This design was run with modified .lib files in place of the original ASAP7 PDK's. Gate delays, capacitances and power were changed (see the excerpt below), so these are not the results of the original ASAP7. The PDK's .lef, .gds and wire RC files are unchanged.

<file path="src/rtl/fetch_queue.sv">
// fetch_queue: instruction-fetch front end with a DEPTH-entry prefetch buffer.
// Keeps up to DEPTH fetches in flight, buffers returned words with their PCs,
// and discards stale responses after an execute-stage redirect.
//
// Handshakes: a transfer happens on a rising edge where valid && ready are both
// high. Valid never depends on the ready of the same channel. The memory
// response channel has no ready: the credit rule (outstanding + buffered never
// exceeds DEPTH) guarantees a free entry for every response that is kept.
module fetch_queue #(
  parameter int              XLEN     = 32,
  parameter int              DEPTH    = 4,
  parameter logic [XLEN-1:0] RESET_PC = 32'h8000_0000
) (
  input  logic                       clk,
  input  logic                       reset,
  output logic                       imem_req_valid,
  input  logic                       imem_req_ready,
  output logic [XLEN-1:0]            imem_addr,
  input  logic                       imem_rsp_valid,
  input  logic [XLEN-1:0]            imem_rsp_data,
  input  logic                       redirect_valid,
  input  logic [XLEN-1:0]            redirect_pc,
  output logic                       instr_valid,
  input  logic                       instr_ready,
  output logic [XLEN-1:0]            instr_data,
  output logic [XLEN-1:0]            instr_pc,
  output logic [$clog2(DEPTH+1)-1:0] fq_count
);

  localparam int CW = $clog2(DEPTH + 1);
  localparam int PW = $clog2(DEPTH);
  localparam logic [CW:0] DepthW = (CW + 1)'(DEPTH);

  logic [XLEN-1:0] fetchPc;
  logic [XLEN-1:0] respPc;
  logic [CW-1:0]   outstanding;
  logic [CW-1:0]   dropCnt;
  logic [CW-1:0]   count;
  logic [PW-1:0]   rdPtr;
  logic [PW-1:0]   wrPtr;
  logic [XLEN-1:0] bufData [DEPTH];
  logic [XLEN-1:0] bufPc   [DEPTH];

  logic            issueFire;
  logic            rspWrite;
  logic            popFire;
  logic [CW:0]     creditUsed;
  logic [CW-1:0]   rspIn;
  logic [XLEN-1:0] redirectAligned;

  assign creditUsed      = {1'b0, outstanding} + {1'b0, count};
  assign rspIn           = CW'(imem_rsp_valid);
  assign redirectAligned = {redirect_pc[XLEN-1:2], 2'b00};

  // Requests are held off during reset, on redirect, while stale responses
  // are still being drained, and whenever every credit is in use.
  assign imem_req_valid = !reset && !redirect_valid && (creditUsed < DepthW) &&
                          (dropCnt == '0);
  assign imem_addr      = fetchPc;

  assign instr_valid = (count != '0) && !redirect_valid;
  assign instr_data  = bufData[rdPtr];
  assign instr_pc    = bufPc[rdPtr];
  assign fq_count    = count;

  assign issueFire = imem_req_valid && imem_req_ready;
  // A response is kept only when nothing stale is pending and no redirect is
  // flushing the buffer in the same cycle.
  assign rspWrite  = imem_rsp_valid && (dropCnt == '0) && !redirect_valid;
  assign popFire   = instr_valid && instr_ready;

  // Control state: PCs, credit/drop counters, occupancy and pointers.
  always_ff @(posedge clk or posedge reset) begin
    if (reset) begin
      fetchPc     <= RESET_PC;
      respPc      <= RESET_PC;
      outstanding <= '0;
      dropCnt     <= '0;
      count       <= '0;
      rdPtr       <= '0;
      wrPtr       <= '0;
    end else if (redirect_valid) begin
      // Everything in flight becomes stale; the response arriving now is
      // discarded directly, so it is not counted in the new drop value.
      fetchPc     <= redirectAligned;
      respPc      <= redirectAligned;
      outstanding <= outstanding - rspIn;
      dropCnt     <= outstanding - rspIn;
      count       <= '0;
      rdPtr       <= '0;
      wrPtr       <= '0;
    end else begin
      outstanding <= outstanding + CW'(issueFire) - rspIn;
      count       <= count + CW'(rspWrite) - CW'(popFire);
      if (issueFire) fetchPc <= fetchPc + XLEN'(4);
      if (imem_rsp_valid && (dropCnt != '0)) dropCnt <= dropCnt - CW'(1);
      if (rspWrite) begin
        wrPtr  <= wrPtr + PW'(1);
        respPc <= respPc + XLEN'(4);
      end
      if (popFire) rdPtr <= rdPtr + PW'(1);
    end
  end

  // Buffer storage: cleared on reset so the head outputs read as zero.
  always_ff @(posedge clk or posedge reset) begin
    if (reset) begin
      for (int i = 0; i < DEPTH; i++) begin
        bufData[i] <= '0;
        bufPc[i]   <= '0;
      end
    end else if (rspWrite) begin
      bufData[wrPtr] <= imem_rsp_data;
      bufPc[wrPtr]   <= respPc;
    end
  end

endmodule

</file>
<file path="config.mk">
export PLATFORM = asap7
export DESIGN_NAME = fetch_queue
export DESIGN_NICKNAME = d
export VERILOG_FILES = /design/src/rtl/fetch_queue.sv
export SDC_FILE = /design/constraint.sdc
export NUM_CORES = 1
export LEC_CHECK = 0
export BUFFER_PORTS_ARGS = -buffer_cell BUFx4_ASAP7_75t_R
export CAP_MARGIN = 20
export CORE_ASPECT_RATIO = 0.75
export CORE_MARGIN = 1.2
export CORE_UTILIZATION = 40
export CORNER = WC
export DETAILED_ROUTE_END_ITERATION = 8
export PLACE_DENSITY = 0.66
export SYNTH_ARGS = -nofsm -noshare
export SYNTH_HDL_FRONTEND = slang
export SYNTH_SLANG_ARGS = --single-unit
export WC_NLDM_LIB_FILES = /design/modified/asap7sc7p5t_AO_RVT_SS_nldm_211120.lib /design/modified/asap7sc7p5t_INVBUF_RVT_SS_nldm_220122.lib /design/modified/asap7sc7p5t_OA_RVT_SS_nldm_211120.lib /design/modified/asap7sc7p5t_SIMPLE_RVT_SS_nldm_211120.lib /design/modified/asap7sc7p5t_SEQ_RVT_SS_nldm_220123.lib
</file>
<file path="constraint.sdc">
# times in ps, capacitances in fF
create_clock -name clk -period 12240 [get_ports clk]
set_clock_uncertainty 10 [all_clocks]
set_input_delay 1836 -clock clk [delete_from_list [all_inputs] [get_ports clk]]
set_output_delay 1836 -clock clk [all_outputs]
set_load 1 [all_outputs]
</file>
<file path="asap7_excerpts/config.mk">
# From asap7/config.mk (excerpt)
# A value set with ?= is a default, which the design's own settings replace.
export DONT_USE_CELLS          = *x1p*_ASAP7* *xp*_ASAP7*
export DONT_USE_CELLS          += SDF* ICG*
export IO_PLACER_H             ?= M4
export IO_PLACER_V             ?= M5
export MIN_ROUTING_LAYER       ?= M2
export MIN_CLK_ROUTING_LAYER   ?= M4
export MAX_ROUTING_LAYER       ?= M7
</file>
<file path="asap7_excerpts/tech.lef">
# From asap7/lef/asap7_tech_1x_201209.lef (excerpt)
LAYER M2
  TYPE ROUTING ;
  DIRECTION HORIZONTAL ;
  WIDTH 0.018 ;
  PITCH 0.045 0.036 ;
END M2
LAYER M3
  TYPE ROUTING ;
  DIRECTION VERTICAL ;
  PITCH 0.036 ;
  WIDTH 0.018 ;
END M3
LAYER M4
  TYPE ROUTING ;
  DIRECTION HORIZONTAL ;
  PITCH 0.048 ;
  WIDTH 0.024 ;
END M4
LAYER M5
  TYPE ROUTING ;
  DIRECTION VERTICAL ;
  PITCH 0.048 ;
  WIDTH 0.024 ;
END M5
LAYER M6
  TYPE ROUTING ;
  DIRECTION HORIZONTAL ;
  PITCH 0.064 ;
  WIDTH 0.032 ;
END M6
LAYER M7
  TYPE ROUTING ;
  DIRECTION VERTICAL ;
  PITCH 0.064 ;
  WIDTH 0.032 ;
  TYPE ROUTING ;
  DIRECTION VERTICAL ;
END M7
# From asap7/lef/asap7sc7p5t_28_R_1x_220121a.lef (excerpt)
SITE asap7sc7p5t
  CLASS CORE ;
  SIZE 0.054 BY 0.270 ;
END asap7sc7p5t
</file>
<file path="asap7_excerpts/setRC.tcl">
# From asap7/setRC.tcl (excerpt)
# Resistance in kohm and capacitance in fF, per um of wire. Final timing uses extracted values instead.
set_layer_rc -layer M2 -resistance 4.62311E-02 -capacitance 1.84542E-01
set_layer_rc -layer M3 -resistance 3.63251E-02 -capacitance 1.53955E-01
set_layer_rc -layer M4 -resistance 2.03083E-02 -capacitance 1.89434E-01
set_layer_rc -layer M5 -resistance 1.93005E-02 -capacitance 1.71593E-01
set_layer_rc -layer M6 -resistance 1.18619E-02 -capacitance 1.76146E-01
set_layer_rc -layer M7 -resistance 1.25311E-02 -capacitance 1.47030E-01
set_wire_rc -signal -resistance 3.23151E-02 -capacitance 1.73323E-01
set_wire_rc -clock -resistance 5.13971E-02 -capacitance 1.44549E-01
</file>
<file path="asap7_excerpts/modified/cells.lib">
/* Modified .lib (not the original ASAP7 values) */
/* An excerpt, not the whole library; the values are the modified ones that the flow read. Cells:
   for some kinds of gate, the type with the most total area after synthesis of run 1. It also
   covers part of the worst setup path after layout of run 1. Some of that path's arcs have their
   delay table, with only the index points near the path's slews and loads. Further tables are
   examples, with their first few index points only. Units and nominal conditions, the same in each
   file, are given once. Other cells, attributes and tables are omitted. */
/* /design/modified/asap7sc7p5t_AO_RVT_SS_nldm_211120.lib (modified) */
library (asap7sc7p5t_AO_RVT_SS_nldm_211120) {
  delay_model : table_lookup;
  capacitive_load_unit (1,ff);
  leakage_power_unit : "1pW";
  time_unit : "1ps";
  voltage_unit : "1V";
  nom_voltage : 0.63;
  lu_table_template (delay_template_7x7_x1) {
    variable_1 : input_net_transition;
    variable_2 : total_output_net_capacitance;
  }
  cell (AO21x1_ASAP7_75t_R) {
    area : 0.08748;
    leakage_power () {
      value : 2409.31;
    }
    pin (Y) {
      direction : output;
      function : "(A1 * A2) + (B)";
      max_capacitance : 46.08;
      timing () {
        related_pin : "A1";
        timing_sense : positive_unate;
        timing_type : combinational;
        cell_rise (delay_template_7x7_x1) {
          index_1 ("5, 10");
          index_2 ("0.72, 1.44");
          values ( \
            "36.5503, 44.3279", \
            "38.4207, 46.203" \
          );
        }
      }
    }
    pin (A1) {
      direction : input;
      capacitance : 0.514506;
    }
    pin (A2) {
      direction : input;
      capacitance : 0.528252;
    }
    pin (B) {
      direction : input;
      capacitance : 0.529141;
    }
  }
}
/* /design/modified/asap7sc7p5t_INVBUF_RVT_SS_nldm_220122.lib (modified) */
library (asap7sc7p5t_INVBUF_RVT_SS_nldm_211120) {
  lu_table_template (delay_template_7x7_x1) {
    variable_1 : input_net_transition;
    variable_2 : total_output_net_capacitance;
  }
  power_lut_template (power_template_7x7_x1) {
    variable_1 : input_transition_time;
    variable_2 : total_output_net_capacitance;
  }
  cell (BUFx2_ASAP7_75t_R) {
    area : 0.0729;
    leakage_power () {
      value : 3036.3;
    }
    pin (Y) {
      direction : output;
      function : "A";
      max_capacitance : 92.16;
      internal_power () {
        related_pin : "A";
        rise_power (power_template_7x7_x1) {
          index_1 ("5, 10, 20");
          index_2 ("1.44, 2.88");
          values ( \
            "0.068467, 0.0715855", \
            "0.0675205, 0.0705345", \
            "0.065438, 0.067992" \
          );
        }
      }
    }
    pin (A) {
      direction : input;
      capacitance : 0.440655;
    }
  }
  cell (BUFx3_ASAP7_75t_R) {
    area : 0.08748;
    pin (Y) {
      direction : output;
      function : "A";
      max_capacitance : 92.16;
      timing () {
        related_pin : "A";
        timing_sense : positive_unate;
        timing_type : combinational;
        cell_rise (delay_template_7x7_x1) {
          index_1 ("20, 40, 80, 160");
          index_2 ("5.76, 11.52");
          values ( \
            "61.2422, 81.8594", \
            "72.1932, 92.7957", \
            "88.5481, 109.308", \
            "111.524, 132.195" \
          );
        }
      }
    }
    pin (A) {
      direction : input;
      capacitance : 0.511305;
    }
  }
  cell (BUFx4_ASAP7_75t_R) {
    area : 0.10206;
    pin (Y) {
      direction : output;
      function : "A";
      max_capacitance : 184.32;
      timing () {
        related_pin : "A";
        timing_sense : positive_unate;
        timing_type : combinational;
        cell_rise (delay_template_7x7_x1) {
          index_1 ("10, 20, 40");
          index_2 ("2.88, 5.76, 11.52");
          values ( \
            "57.4463, 67.2135, 84.0115", \
            "63.3711, 73.1156, 89.8935", \
            "75.8917, 85.5758, 102.347" \
          );
        }
        cell_fall (delay_template_7x7_x1) {
          index_1 ("5, 10");
          index_2 ("2.88, 5.76, 11.52");
          values ( \
            "64.799, 73.8491, 88.4145", \
            "67.3994, 76.4454, 91.0741" \
          );
        }
      }
    }
    pin (A) {
      direction : input;
      capacitance : 0.444905;
    }
  }
  cell (INVx1_ASAP7_75t_R) {
    area : 0.04374;
    leakage_power () {
      value : 671.8;
    }
    pin (Y) {
      direction : output;
      function : "!A";
      max_capacitance : 46.08;
      timing () {
        related_pin : "A";
        timing_sense : negative_unate;
        timing_type : combinational;
        cell_rise (delay_template_7x7_x1) {
          index_1 ("5, 10");
          index_2 ("0.72, 1.44, 2.88");
          values ( \
            "14.4072, 21.2038, 34.6241", \
            "16.973, 23.8164, 37.2521" \
          );
        }
      }
    }
    pin (A) {
      direction : input;
      capacitance : 0.538252;
    }
  }
}
/* /design/modified/asap7sc7p5t_OA_RVT_SS_nldm_211120.lib (modified) */
library (asap7sc7p5t_OA_RVT_SS_nldm_211120) {
  lu_table_template (delay_template_7x7_x1) {
    variable_1 : input_net_transition;
    variable_2 : total_output_net_capacitance;
  }
  cell (OA21x2_ASAP7_75t_R) {
    area : 0.10206;
    leakage_power () {
      value : 2345.94;
    }
    pin (Y) {
      direction : output;
      function : "(A1 * B) + (A2 * B)";
      max_capacitance : 92.16;
      timing () {
        related_pin : "A1";
        timing_sense : positive_unate;
        timing_type : combinational;
        cell_rise (delay_template_7x7_x1) {
          index_1 ("5, 10, 20");
          index_2 ("1.44, 2.88, 5.76");
          values ( \
            "38.3506, 45.7194, 58.5808", \
            "40.2951, 47.674, 60.5396", \
            "44.6795, 52.0233, 64.8987" \
          );
        }
      }
    }
    pin (A1) {
      direction : input;
      capacitance : 0.415534;
    }
    pin (A2) {
      direction : input;
      capacitance : 0.439768;
    }
    pin (B) {
      direction : input;
      capacitance : 0.430602;
    }
  }
}
/* /design/modified/asap7sc7p5t_SIMPLE_RVT_SS_nldm_211120.lib (modified) */
library (asap7sc7p5t_SIMPLE_RVT_SS_nldm_211120) {
  lu_table_template (delay_template_7x7_x1) {
    variable_1 : input_net_transition;
    variable_2 : total_output_net_capacitance;
  }
  power_lut_template (power_template_7x7_x1) {
    variable_1 : input_transition_time;
    variable_2 : total_output_net_capacitance;
  }
  cell (AND2x2_ASAP7_75t_R) {
    area : 0.08748;
    leakage_power () {
      value : 2506.89;
    }
    pin (Y) {
      direction : output;
      function : "(A * B)";
      max_capacitance : 92.16;
      timing () {
        related_pin : "B";
        timing_sense : positive_unate;
        timing_type : combinational;
        cell_rise (delay_template_7x7_x1) {
          index_1 ("80, 160");
          index_2 ("1.44, 2.88");
          values ( \
            "94.3188, 105.648", \
            "119.021, 130.808" \
          );
        }
      }
    }
    pin (A) {
      direction : input;
      capacitance : 0.54147;
    }
    pin (B) {
      direction : input;
      capacitance : 0.593369;
    }
  }
  cell (AND4x1_ASAP7_75t_R) {
    area : 0.10206;
    pin (Y) {
      direction : output;
      function : "(A * B * C * D)";
      max_capacitance : 46.08;
      timing () {
        related_pin : "D";
        timing_sense : positive_unate;
        timing_type : combinational;
        cell_rise (delay_template_7x7_x1) {
          index_1 ("40, 80, 160");
          index_2 ("0.72, 1.44");
          values ( \
            "97.0923, 109.736", \
            "107.618, 120.695", \
            "124.091, 137.428" \
          );
        }
      }
    }
    pin (A) {
      direction : input;
      capacitance : 0.669204;
    }
    pin (B) {
      direction : input;
      capacitance : 0.618239;
    }
    pin (C) {
      direction : input;
      capacitance : 0.613844;
    }
    pin (D) {
      direction : input;
      capacitance : 0.637042;
    }
  }
  cell (FAx1_ASAP7_75t_R) {
    area : 0.20412;
    leakage_power () {
      value : 2644.14;
    }
    pin (CON) {
      direction : output;
      function : "(!A * !B) + (!A * !CI) + (!B * !CI)";
      max_capacitance : 46.08;
      timing () {
        related_pin : "A";
        timing_sense : negative_unate;
        timing_type : combinational;
        cell_rise (delay_template_7x7_x1) {
          index_1 ("5, 10");
          index_2 ("0.72, 1.44");
          values ( \
            "42.3752, 55.9314", \
            "44.8505, 58.4482" \
          );
        }
      }
    }
    pin (SN) {
      direction : output;
      function : "(A * B * !CI) + (A * !B * CI) + (!A * B * CI) + (!A * !B * !CI)";
      max_capacitance : 46.08;
    }
    pin (A) {
      direction : input;
      capacitance : 1.41239;
    }
    pin (B) {
      direction : input;
      capacitance : 1.54541;
    }
    pin (CI) {
      direction : input;
      capacitance : 1.17272;
    }
  }
  cell (NAND2x1_ASAP7_75t_R) {
    area : 0.08748;
    leakage_power () {
      value : 1682.83;
    }
    pin (Y) {
      direction : output;
      function : "(!A) + (!B)";
      max_capacitance : 46.08;
      timing () {
        related_pin : "A";
        timing_sense : negative_unate;
        timing_type : combinational;
        cell_rise (delay_template_7x7_x1) {
          index_1 ("5, 10");
          index_2 ("0.72, 1.44, 2.88");
          values ( \
            "24.7578, 32.6081, 47.978", \
            "27.4772, 35.395, 50.8287" \
          );
        }
      }
      internal_power () {
        related_pin : "B";
        rise_power (power_template_7x7_x1) {
          index_1 ("5, 10, 20");
          index_2 ("0.72, 1.44, 2.88");
          values ( \
            "0.077417, 0.0798385, 0.0816", \
            "0.0742375, 0.0772695, 0.0793695", \
            "0.0717685, 0.073404, 0.0764655" \
          );
        }
      }
    }
    pin (A) {
      direction : input;
      capacitance : 1.00814;
    }
    pin (B) {
      direction : input;
      capacitance : 1.00764;
    }
  }
  cell (NOR2x1_ASAP7_75t_R) {
    area : 0.08748;
    leakage_power () {
      value : 1163.18;
    }
    pin (Y) {
      direction : output;
      function : "(!A * !B)";
      max_capacitance : 46.08;
      timing () {
        related_pin : "A";
        timing_sense : negative_unate;
        timing_type : combinational;
        cell_rise (delay_template_7x7_x1) {
          index_1 ("20, 40, 80, 160");
          index_2 ("0.72, 1.44, 2.88");
          values ( \
            "36.8044, 46.2436, 64.829", \
            "44.5914, 55.817, 75.3434", \
            "53.7124, 67.9566, 91.3202", \
            "62.9656, 81.9972, 112.698" \
          );
        }
      }
    }
    pin (A) {
      direction : input;
      capacitance : 0.836782;
    }
    pin (B) {
      direction : input;
      capacitance : 0.850532;
    }
  }
  cell (OR2x2_ASAP7_75t_R) {
    area : 0.08748;
    leakage_power () {
      value : 2587.31;
    }
    pin (Y) {
      direction : output;
      function : "(A) + (B)";
      max_capacitance : 92.16;
      timing () {
        related_pin : "A";
        timing_sense : positive_unate;
        timing_type : combinational;
        cell_rise (delay_template_7x7_x1) {
          index_1 ("5, 10");
          index_2 ("1.44, 2.88");
          values ( \
            "32.8658, 39.551", \
            "35.2383, 41.9172" \
          );
        }
      }
    }
    pin (A) {
      direction : input;
      capacitance : 0.41627;
    }
    pin (B) {
      direction : input;
      capacitance : 0.428402;
    }
  }
  cell (TIEHIx1_ASAP7_75t_R) {
    area : 0.04374;
    leakage_power () {
      value : 1.55736;
    }
    pin (H) {
      direction : output;
      function : "1";
    }
  }
  cell (XNOR2x2_ASAP7_75t_R) {
    area : 0.16038;
    leakage_power () {
      value : 5346.33;
    }
    pin (Y) {
      direction : output;
      function : "(A * B) + (!A * !B)";
      max_capacitance : 92.16;
      timing () {
        related_pin : "A";
        timing_sense : positive_unate;
        timing_type : combinational;
        when : "B";
        cell_rise (delay_template_7x7_x1) {
          index_1 ("5, 10");
          index_2 ("1.44, 2.88, 5.76");
          values ( \
            "65.0963, 77.1099, 97.8672", \
            "67.7979, 79.8157, 100.575" \
          );
        }
      }
    }
    pin (A) {
      direction : input;
      capacitance : 0.929257;
    }
    pin (B) {
      direction : input;
      capacitance : 0.884555;
    }
  }
}
/* /design/modified/asap7sc7p5t_SEQ_RVT_SS_nldm_220123.lib (modified) */
library (asap7sc7p5t_SEQ_RVT_SS_nldm_220123) {
  lu_table_template (delay_template_7x7) {
    variable_1 : input_net_transition;
    variable_2 : total_output_net_capacitance;
  }
  power_lut_template (passive_power_template_7x1) {
    variable_1 : input_transition_time;
  }
  cell (DFFASRHQNx1_ASAP7_75t_R) {
    area : 0.37908;
    leakage_power () {
      value : 3363.69;
    }
    pin (QN) {
      direction : output;
      function : "IQN";
      max_capacitance : 46.08;
      timing () {
        related_pin : "CLK";
        timing_sense : non_unate;
        timing_type : rising_edge;
        cell_rise (delay_template_7x7) {
          index_1 ("5, 10");
          index_2 ("0.72, 1.44, 2.88");
          values ( \
            "96.5262, 106.934, 124.191", \
            "98.884, 109.31, 126.563" \
          );
        }
      }
    }
    pin (CLK) {
      direction : input;
      capacitance : 0.529458;
      internal_power () {
        when : "(!D * !RESETN * !SETN * !QN)";
        rise_power (passive_power_template_7x1) {
          index_1 ("5, 10");
          values ( \
            "0.116747, 0.115883" \
          );
        }
      }
    }
    pin (D) {
      direction : input;
      capacitance : 0.643929;
    }
    pin (RESETN) {
      direction : input;
      capacitance : 0.858911;
    }
    pin (SETN) {
      direction : input;
      capacitance : 1.25222;
    }
    ff (IQN,IQNN) {
      clear : "!SETN";
      clocked_on : "CLK";
      next_state : "!D";
      preset : "!RESETN";
    }
  }
}
</file>
(results with the modified .lib)
# Word level (Yosys, flattened, before mapping)
# Index checks and enable logic that the tools add are counted.
[classes]
add_sub_neg = 11
mux = 22
reduce_logical = 19
magnitude_cmp = 4
bitwise_logic = 2
[op_table]
columns = ["cell", "count"]
rows = [
  ["$mux W32", 9],
  ["$bwmux W128", 2],
  ["$bmux W32 S2", 2],
  ["$add A32 B3 Y32 const B", 2],
  ["$demux W32 S2", 1],
  ["$mux W3", 4],
  ["$logic_and A1 B1 Y1", 10],
  ["$sub A3 B1 Y3", 3],
  ["$mux W2", 4],
  ["$reduce_bool A2 Y1", 4],
  ["$add A3 B1 Y3", 2],
  ["$ge A3 B3 Y1 const B", 2],
  ["$not A2 Y3", 2],
  ["$reduce_bool A3 Y1", 2],
  ["$add A2 B1 Y2 const B", 2],
  ["$add A3 B3 Y4", 1],
  ["$lt A4 B3 Y1 const B", 1],
  ["$logic_not A3 Y1", 1],
  ["$lt A3 B1 Y1 const B", 1],
  ["$sub A3 B1 Y3 const B", 1],
  ["$logic_not A1 Y1", 2],
]
[totals]
register_bits = 333
output_inout_bits = 101
word_cells = 73
input_bits = 70

# Longest topological paths before layout
# Gate-level depths: netlist of run 1.
[depth]
ltp_word = 8
ltp_mapped = 11
ltp_nobuf = 8

# Worst setup path before layout of run 1
# No wires, ideal clock.
[synth_timing]
path_kind = "in2out"
startpoint = "input port redirect_valid"
endpoint = "output port imem_req_valid"
t_arrival_ps = 2188.8
required_time_ps = 10394.0
slack_ps = 8205.2
stages = 5
path_buffers = 2
path_cell_list = "BUFx2 -> NOR2x1 -> AND4x1 -> BUFx6f -> AND2x2"
[synth_between]
elab_chain_cells = 4
[synth_lines]
columns = ["item", "line_no", "source"]
rows = [
  ["start: declaration", "21", "input logic redirect_valid,"],
  ["$logic_not A1 Y1", "57", "assign imem_req_valid = !reset && !redirect_valid && (creditUsed < DepthW) &&"],
  ["$logic_and A1 B1 Y1 (3 in series)", "57", ""],
  ["end: declaration", "16", "output logic imem_req_valid,"],
]
# Every way passes these cells.

# Final worst setup path of run 1
# Ends and elaborated chain as after synthesis.

# The excerpt's cells in the synthesized netlist of run 1
[synth_cells_by_type]
columns = ["lib_cell", "count", "area_um2"]
rows = [
  ["DFFASRHQNx1", 321, 121.685],
  ["BUFx2", 294, 21.433],
  ["NAND2x1", 221, 19.333],
  ["OA21x2", 180, 18.371],
  ["AO21x1", 119, 10.410],
  ["AND2x2", 106, 9.273],
  ["OR2x2", 106, 9.273],
  ["INVx1", 117, 5.118],
  ["XNOR2x2", 23, 3.689],
  ["NOR2x1", 25, 2.187],
  ["BUFx3", 21, 1.837],
  ["AND4x1", 11, 1.123],
  ["FAx1", 2, 0.408],
  ["TIEHIx1", 1, 0.044],
  ["types not in the excerpt (29)", 369, 43.959],
  ["all cells", 1916, 268.141],
]

# Slew, load and delay along the final worst setup path of run 1
# Extracted parasitics: loads include the wires, and delays are computed at the effective capacitance, not at the whole load.
[layout_path_start]
path_kind = "in2out"
port_arrival_ps = 1836.0
[layout_path_arcs]
columns = ["lib_cell", "pins", "edges", "input_wire_delay_ps", "in_slew_ps", "fanout", "load_fF", "arc_delay_ps", "out_arrival_ps"]
rows = [
  ["BUFx4", "A->Y", "fall->fall", 0.3, 0.8, 11, 11.19, 84.7, 1920.9],
  ["NOR2x1", "A->Y", "fall->rise", 1.8, 68.9, 2, 1.43, 64.3, 1987.1],
  ["AND4x1", "D->Y", "rise->rise", 0.1, 71.9, 1, 0.61, 103.5, 2090.8],
  ["BUFx3", "A->Y", "rise->rise", 0.1, 44.8, 9, 9.14, 85.5, 2176.3],
  ["AND2x2", "B->Y", "rise->rise", 2.1, 83.8, 1, 0.60, 88.8, 2267.2],
  ["BUFx4", "A->Y", "rise->rise", 0.1, 32.4, 1, 1.14, 65.3, 2332.6],
]
[layout_path_end]
t_arrival_ps = 2332.7
required_time_ps = 10394.0
slack_ps = 8061.3

(results with the modified .lib)
==> results of run 1 <==
-- cell usage in the layout (no fill, tap or decap), types with 3 or more instances in the layout --
cell	netlist	final
AO221x1	9	9
INVx3	0	7
XNOR2x2	23	23
OR4x1	27	27
OA21x2	180	180
AND5x1	9	9
BUFx16f	0	20
OAI21x1	76	76
TIEHIx1	1	321
TIELOx1	1	4
DFFASRHQNx1	321	321
INVx5	0	3
OA211x2	68	68
AO31x2	7	7
NAND2x1	221	221
AND2x2	106	106
AO32x1	11	11
OR3x1	27	27
BUFx8	0	3
XOR2x2	7	7
OR5x1	8	8
AND4x1	11	11
AOI21x1	72	72
INVx4	0	3
NOR2x1	25	25
INVx1	117	117
AO21x1	119	119
BUFx4	0	164
BUFx6f	5	18
NOR3x1	7	7
AND3x1	13	13
OR2x2	106	106
BUFx3	21	17
-- final cells by class --
class,count,share of cell area
well taps,206,0.0205
inverters,117,0.0178
clock inverters,17,0.00596
repair buffers,199,0.0710
clock buffers,23,0.0236
flip-flops and latches,321,0.414
tie cells,325,0.0484
multi-input cells,1153,0.398
-- stage by stage --
step / setup slack [ps] / cell area (um2) / cells / hold slack (ps) / total power [mW]
detailed placement: 8060 / 285 / 2321 / 107 / 0.0531
finish: 8061 / 294 / 2361 / 105 / 0.0680
global route: 8042 / 294 / 2361 / 109 / 0.0715
CTS: 8060 / 294 / 2361 / 107 / 0.0686
global placement: 8061 / 285 / 2321 / 105 / 0.0526
floorplan: 6705 / 282 / 2239 / 102 / 0.0464
-- state kept, by name, indices dropped and copies added (netlist names) --
register,flops
bufData,128
rdPtr,2
imem_addr,30
respPc,30
dropCnt,3
fq_count,3
wrPtr,2
outstanding,3
bufPc,120
-- kinds of logic (layout without fill, tap and decap cells) --
kind of cell | after synthesis | in the layout | synth area share
buffers and inverters | 440 | 356 | 0.110
adders and majority gates | 3 | 3 | 0.00201
xor gates and xnor gates | 33 | 33 | 0.0199
other | 2 | 325 | 0.000326
DFF | 321 | 321 | 0.454
AOI/OAI and AO/OA | 551 | 551 | 0.222
and+or+nand+nor | 566 | 566 | 0.192
-- worst max-delay path: cells and delay by family --
family        cells  cell delay (ps)
buf+inv           3              235
simple gates      3              257
-- how the worst max path moves through the flow --
stage	slack, ps	startpoint	to
floorplan	6705	reset	imem_addr[31]
global placement	8061	redirect_valid	imem_req_valid
detailed placement	8060	redirect_valid	imem_req_valid
CTS	8060	redirect_valid	imem_req_valid
global route	8042	redirect_valid	imem_req_valid
finish	8061	redirect_valid	imem_req_valid
-- power groups by stage --
stage / registers (mW) / logic (mW) / clock network, mW
2_1_floorplan: 0.0212 / 0.0252 / 0
3_3_place_gp: 0.0216 / 0.0310 / 0
3_5_place_dp: 0.0218 / 0.0313 / 0
4_1_cts: 0.0215 / 0.0314 / 0.0157
5_1_grt: 0.0219 / 0.0331 / 0.0165
6_report: 0.0215 / 0.0311 / 0.0154
-- routing by layer --
| metal | part of all wire | vias to the layer above | global-route usage | wire, um |
|---|---|---|---|---|
| M5 | 0.033 | 0 | 0.0171 | 196 |
| M2 | 0.38 | 10277 | 0.214 | 2250 |
| M6 | 0 | 0 | 0 | 0 |
| M3 | 0.49 | 1127 | 0.174 | 2870 |
| M4 | 0.093 | 177 | 0.0162 | 547 |
| M7 | 0 | - | 0 | 0 |
| M1 | - | 6290 | - | - |
==> reports/metrics.yaml, run 1 <==
worst_setup_path:
  max_stage_delay_ps: 104
  worstPathCellList: "BUFx4, NOR2x1, AND4x1, BUFx3, AND2x2, BUFx4"
  r2r_slack_ps: 10986
  critPathArrivalTime_ps: 2333
  path_max_fanout: 11
  reg2reg_from: "dropCnt[2]"
  start_kind: "input pin"
  reg2regPathDepth: 9
  required_ps: 10394
  critPathKind: "in2out"
  r2r-end: "outstanding[2]"
  crit_path_top_delay_cell: "AND4x1"
  cp-end-kind: "output port"
  cp_common_cell: "BUFx4"
placed_design:
  portBuffers: 164
  place_congestion: 0.562
  post-dp-hpwl_mm: 3.87
floorplanning:
  die_w_um: 32.3
  die_area_um2: 802
  die_y_um: 24.8
  num_rows: 82
  start_util: 0.406
  io_pins: 171
  core-area_um2: 660
logic_synthesis:
  ys_seq_area_frac: 0.454
  yosys.area.top_type: "DFFASRHQNx1"
  synthesis.area_um2: 268
  yosys_most_used_dff: "DFFASRHQNx1"
  synth_cell_types: 43
  syn_inst: 1916
  synth_top_area_share: 0.454
  ys_warn_count: 1
  synth.most_common_cell: "DFFASRHQNx1"
  avgSynthCellArea_um2: 0.140
  synth_async_sr_flop_share: 1.00
  ys_top_cells_by_count: "DFFASRHQNx1, BUFx2, NAND2x1"
  netlist_top_cells_area: "DFFASRHQNx1, BUFx2, NAND2x1, OA21x2, AO21x1"
  ys_ff_latch: 321
hold_path:
  hold_class: "reg2reg"
  worstHoldPathCells: 1
  hold_end: "bufPc[71]"
  min_from: "bufPc[71]"
clock_network:
  post_cts.repair.setup_buffers: 0
  clk_path_buf_depth: 3
  cts_tree: "built"
  cts_sinks: 321
  cts_resized: 0
  cts.htree.levels: 1
  cts.hold.buffers_added: 0
  clk_latency_ps: 233
  cts_root_buf: "BUFx8"
  cts.clk_slew.worst_paths_ps: 38
  cts_buffers: 23
sta:
  slew_headroom: 0.0258
  setup_tns_ps: 0
  hold_violations: 0
  slew_violations: 0
  min_period_ps: 4179
  rsz0062_at_grt: "false"
  fin_crit_sh: 0.341
  worst_pin_slew_ps: 312
  max_freq_mhz: 239
  setup_viol: 0
routing:
  first_pass_iters: 4
  totalWireLength_mm: 5.86
  drtAntennaViolNets: 0
  drc: 0
  dr.first_iter.drc_count: 343
  wl_per_cell_um: 2.48
  vias_per_cell: 7.57
  num_vias: 17871
grt:
  grt_pass1_wl_mm: 9.00
  grt_overflow: 0
  grt_use_total: 0.0863
  grt_start_max_net_pins: 63
  first_global_vias: 16340
outcome:
  outcome: "finished, final reports clean"
power_and_ir_drop:
  clockPowerShare: 0.227
  pwr-share-comb: 0.457
  p_seq_frac: 0.316
  powerDensity_mw_per_mm2: 232
  switchingPower_mw: 0.0309
  ir_worst_vdd_v: 0.0000844
  switching_share: 0.454
  intPower_mw: 0.0335
  cellLeakagePower_nw: 3650
final_layout:
  nFillCells: 3178
  drive_gt1_frac: 0.346
  diodes: 0
  syn_to_final_growth_pct: 9.49
  seqCellArea_um2: 122
  fin_util: 0.445
  nNetsFinal: 2212
  multi_input_area_um2: 117
job:
  maxCapViolCount: 0
Power figures use the tool's default switching activity.
==> run 2, diff against run 1 <==
--- a/config.mk
+++ b/config.mk
@@ -12,7 +12,7 @@
 export CORE_UTILIZATION = 40
 export CORNER = WC
 export DETAILED_ROUTE_END_ITERATION = 8
-export PLACE_DENSITY = 0.66
+export PLACE_DENSITY = 0.68
 export SYNTH_ARGS = -nofsm -noshare
 export SYNTH_HDL_FRONTEND = slang
 export SYNTH_SLANG_ARGS = --single-unit
==> constraint.sdc (replaced) <==
# times in ps, capacitances in fF
create_clock -name clk -period 3500 [get_ports clk]
set_clock_uncertainty 10 [all_clocks]
set_input_delay 525 -clock clk [delete_from_list [all_inputs] [get_ports clk]]
set_output_delay 525 -clock clk [all_outputs]
set_load 1 [all_outputs]
(results with the modified .lib)
==> reports/metrics.yaml, run 2 (same netlist as run 1, synthesis figures left out) <==
outcome:
  outcome: "finished, final reports clean"
routing:
  wl_per_cell_um: 2.45
  first_pass_iters: 4
  totalWireLength_mm: 5.80
  dr.first_iter.drc_count: 335
  num_vias: 17879
  drtAntennaViolNets: 0
  drc: 0
  vias_per_cell: 7.57
worst_setup_path:
  path_max_fanout: 67
  start_kind: "register"
  critPathArrivalTime_ps: 1163
  critPathKind: "reg2out"
  cp-end-kind: "output port"
  required_ps: 2965
sta:
  setup_tns_ps: 0
  worst_pin_slew_ps: 289
  max_freq_mhz: 589
  holdWs_ps: 105
  fin_crit_sh: 0.485
  slew_headroom: 0.0960
  rsz0062_at_grt: "false"
  min_period_ps: 1698
  slew_violations: 0
  hold_violations: 0
  setup_viol: 0
floorplanning:
  die_area_um2: 802
  core-area_um2: 660
  io_pins: 171
  start_util: 0.406
  num_rows: 82
  die_y_um: 24.8
  die_w_um: 32.3
final_layout:
  final_cell_count_no_fill: 2363
  final_cell_mix: "DFFASRHQNx1, TIEHIx1, NAND2x1, OA21x2, BUFx4"
  multi_input_area_um2: 117
  nFillCells: 3155
  largest_register: "bufData"
  nNetsFinal: 2213
  largest_register_ffs: 128
  drive_gt1_frac: 0.348
  seqCellArea_um2: 122
  diodes: 0
  syn_to_final_growth_pct: 9.41
  top_regs: "bufData x128, bufPc x120"
clock_network:
  clk_latency_ps: 227
  cts.hold.buffers_added: 0
  cts_tree: "built"
  cts.clk_slew.worst_paths_ps: 40
  cts_resized: 0
  cts_root_buf: "BUFx8"
  clk_path_buf_depth: 3
  cts.htree.levels: 1
  post_cts.repair.setup_buffers: 0
  cts_sinks: 321
  cts_buffers: 23
placed_design:
  place_inst: 2322
  post-dp-hpwl_mm: 3.85
  place_congestion: 0.562
  portBuffers: 164
power_and_ir_drop:
  cellLeakagePower_nw: 3650
  ir_worst_vdd_v: 0.000300
  powerDensity_mw_per_mm2: 777
job:
  maxCapViolCount: 0
grt:
  grt_start_max_net_pins: 68
  grt_pass1_wl_mm: 8.92
  grt_use_total: 0.0850
  grt_overflow: 0
  first_global_vias: 16240
hold_path:
  hold_class: "reg2reg"
==> run 2: path summary, 6_finish.rpt <==
kind	startpoint	to	slack [ps]	cells after the start
min in group asynchronous	reset	imem_addr[24]	369	2
max in group asynchronous	reset	bufPc[102]	2611	4
setup reg to reg	dropCnt[0]	outstanding[2]	2239	9
setup / recovery	rdPtr[0]	instr_data[21]	1802	7
hold / removal	bufPc[80]	bufPc[80]	105	1
hold reg to reg	bufPc[80]	bufPc[80]	105	1
==> run 2: layout make-up <==
cell class | count | share of cell area
Sequential cell | 321 | 0.415
Clock buffer | 23 | 0.0237
Timing Repair Buffer | 200 | 0.0708
Inverter | 117 | 0.0180
Tie cell | 325 | 0.0485
Clock inverter | 18 | 0.00542
Multi-Input combinational cell | 1153 | 0.398
Tap cell | 206 | 0.0205
==> run 2: per-stage QoR <==
stage	util	setup WS (ps)	total power [mW]	instance area, um2
6_report	0.445	1802	0.228	293
3_3_place_gp	0.432	1859	0.175	285
5_1_grt	0.445	1750	0.240	293
2_1_floorplan	-	1116	0.152	282
3_5_place_dp	0.432	1852	0.177	285
4_1_cts	0.445	1800	0.230	293
==> run 2: per-layer routing <==
metal / global-route usage / wire [um] / up-vias
M7: 0 / 0 / -
M6: 0 / 0 / 0
M5: 0.0193 / 224 / 0
M4: 0.0176 / 560 / 183
M3: 0.170 / 2820 / 1135
M2: 0.209 / 2190 / 10268
M1: - / - / 6293
==> run 2: worst max-delay path, cell delays in order, from the launching register on <==
cell and delay (ps):
DFFASRHQNx1 116, BUFx6f 123, BUFx6f 181, BUFx3 202, NAND2x1 44, OA211x2 94
AO21x1 57, BUFx4 75
==> run 2: power breakdown <==
part           total, mW  switching, mW  internal, mW
clock network     0.0533         0.0352        0.0179
logic              0.101         0.0549        0.0435
registers         0.0734         0.0171        0.0556
==> run 3, diff against run 2 <==
--- a/config.mk
+++ b/config.mk
@@ -12,7 +12,7 @@
 export CORE_UTILIZATION = 40
 export CORNER = WC
 export DETAILED_ROUTE_END_ITERATION = 8
-export PLACE_DENSITY = 0.68
+export PLACE_DENSITY = 0.66
 export SYNTH_ARGS = -nofsm -noshare
 export SYNTH_HDL_FRONTEND = slang
 export SYNTH_SLANG_ARGS = --single-unit
==> constraint.sdc (replaced) <==
# times in ps, capacitances in fF
create_clock -name clk -period 1700 [get_ports clk]
set_clock_uncertainty 10 [all_clocks]
set_input_delay 255 -clock clk [delete_from_list [all_inputs] [get_ports clk]]
set_output_delay 255 -clock clk [all_outputs]
set_load 1 [all_outputs]
(results with the modified .lib)
==> reports/metrics.yaml, run 3 (same netlist as run 1, synthesis figures left out) <==
outcome:
  outcome: "finished, final reports clean"
power_and_ir_drop:
  clockPowerShare: 0.231
  switchingPower_mw: 0.219
  p_seq_frac: 0.324
  ir_worst_vdd_v: 0.000573
  switching_share: 0.473
  pwr-share-comb: 0.445
  intPower_mw: 0.240
  power.total_mw: 0.463
  cellLeakagePower_nw: 3660
  powerDensity_mw_per_mm2: 1580
final_layout:
  largest_register: "bufData"
  nFillCells: 3217
  syn_to_final_growth_pct: 9.37
  final_cell_mix: "DFFASRHQNx1, TIEHIx1, NAND2x1, OA21x2, BUFx4"
  seqCellArea_um2: 122
  largest_register_ffs: 128
  drive_gt1_frac: 0.346
  nNetsFinal: 2212
  top_regs: "bufData x128, bufPc x120"
  multi_input_area_um2: 117
  diodes: 0
worst_setup_path:
  cp_num_cells: 7
  crit_start: "rdPtr[0]"
  crit_path_top_delay_cell: "BUFx3"
  worstPathCellList: "BUFx3, BUFx6f, BUFx3, NAND2x1, OA211x2, AO21x1, BUFx4"
  cpLargestDelayFamily: "buffers and inverters"
  required_ps: 1435
  cp-end-kind: "output port"
  crit_end: "instr_data[14]"
  path_buf_inv: 4
  path_max_fanout: 62
  r2r-end: "outstanding[2]"
  start_kind: "register"
  reg2reg_from: "dropCnt[2]"
  max_stage_delay_ps: 195
  cp_common_cell: "BUFx3"
  critPathArrivalTime_ps: 1101
  critPathKind: "reg2out"
  reg2regPathDepth: 9
  r2r_slack_ps: 460
placed_design:
  place_congestion: 0.559
  portBuffers: 164
  post-dp-hpwl_mm: 3.83
sta:
  setup_tns_ps: 0
  fin_crit_sh: 0.804
  slew_headroom: 0.0501
  rsz0062_at_grt: "false"
  worst_pin_slew_ps: 304
  min_period_ps: 1366
  setup_viol: 0
  hold_violations: 0
  max_freq_mhz: 732
  slew_violations: 0
grt:
  grt_use_total: 0.0851
  grt_start_max_net_pins: 80
  grt_overflow: 0
  first_global_vias: 15861
  grt_pass1_wl_mm: 8.86
floorplanning:
  start_util: 0.406
  core-area_um2: 660
  io_pins: 171
  die_area_um2: 802
  num_rows: 82
  die_y_um: 24.8
  die_w_um: 32.3
routing:
  wl_per_cell_um: 2.45
  drtAntennaViolNets: 0
  first_pass_iters: 4
  totalWireLength_mm: 5.79
  dr.first_iter.drc_count: 336
  drc: 0
  num_vias: 17839
  vias_per_cell: 7.55
job:
  maxCapViolCount: 0
clock_network:
  cts_root_buf: "BUFx8"
  cts.htree.levels: 1
  cts_tree: "built"
  clk_latency_ps: 231
  cts_resized: 0
  cts.clk_slew.worst_paths_ps: 41
  clk_path_buf_depth: 3
  post_cts.repair.setup_buffers: 0
  cts_sinks: 321
  cts_buffers: 23
  cts.hold.buffers_added: 0
hold_path:
  hold_class: "in2reg"
  min_from: "imem_rsp_data[5]"
-- run 3: cell types whose count changed in the layout (fill, tap and decap cells not counted), sizes merged --
cell,change
BUF,-1
-- run 3: final cells by class --
cell class | count | area share
clock buffers | 23 | 0.0237
flip-flops and latches | 321 | 0.415
repair buffers | 199 | 0.0709
well taps | 206 | 0.0205
clock inverters | 18 | 0.00472
tie cells | 325 | 0.0485
inverters | 117 | 0.0182
multi-input cells | 1153 | 0.399
-- run 3: layer usage --
| layer | up-vias | global-route usage | routed length [um] |
|---|---|---|---|
| M1 | 6291 | - | - |
| M2 | 10290 | 0.213 | 2270 |
| M6 | 0 | 0 | 0 |
| M3 | 1069 | 0.168 | 2780 |
| M4 | 189 | 0.0169 | 522 |
| M5 | 0 | 0.0189 | 220 |
| M7 | - | 0 | 0 |
-- run 3: stage by stage --
step	hold WS [ps]	setup slack [ps]	cells	util	instance area, um2
after detailed placement	107	281	2321	0.432	285
after floorplan	102	198	2239	-	282
after global routing	72.1	295	2362	0.444	293
after CTS	77.0	339	2362	0.444	293
after global placement	104	262	2321	0.432	285
final	86.5	334	2362	0.444	293
-- run 3: worst min-delay path by stage --
stage,to,depth (start not counted)
after floorplan,bufPc[68],1
after global placement,bufPc[89],1
after detailed placement,bufPc[85],1
after CTS,bufData[48],2
after global routing,bufData[118],2
final,bufData[37],2
-- run 3: power groups by stage --
stage	logic [mW]	registers [mW]	clock network (mW)
floorplan	0.163	0.146	0
global placement	0.208	0.151	0
detailed placement	0.209	0.152	0
CTS	0.210	0.150	0.109
global route	0.222	0.153	0.115
finish	0.206	0.150	0.107
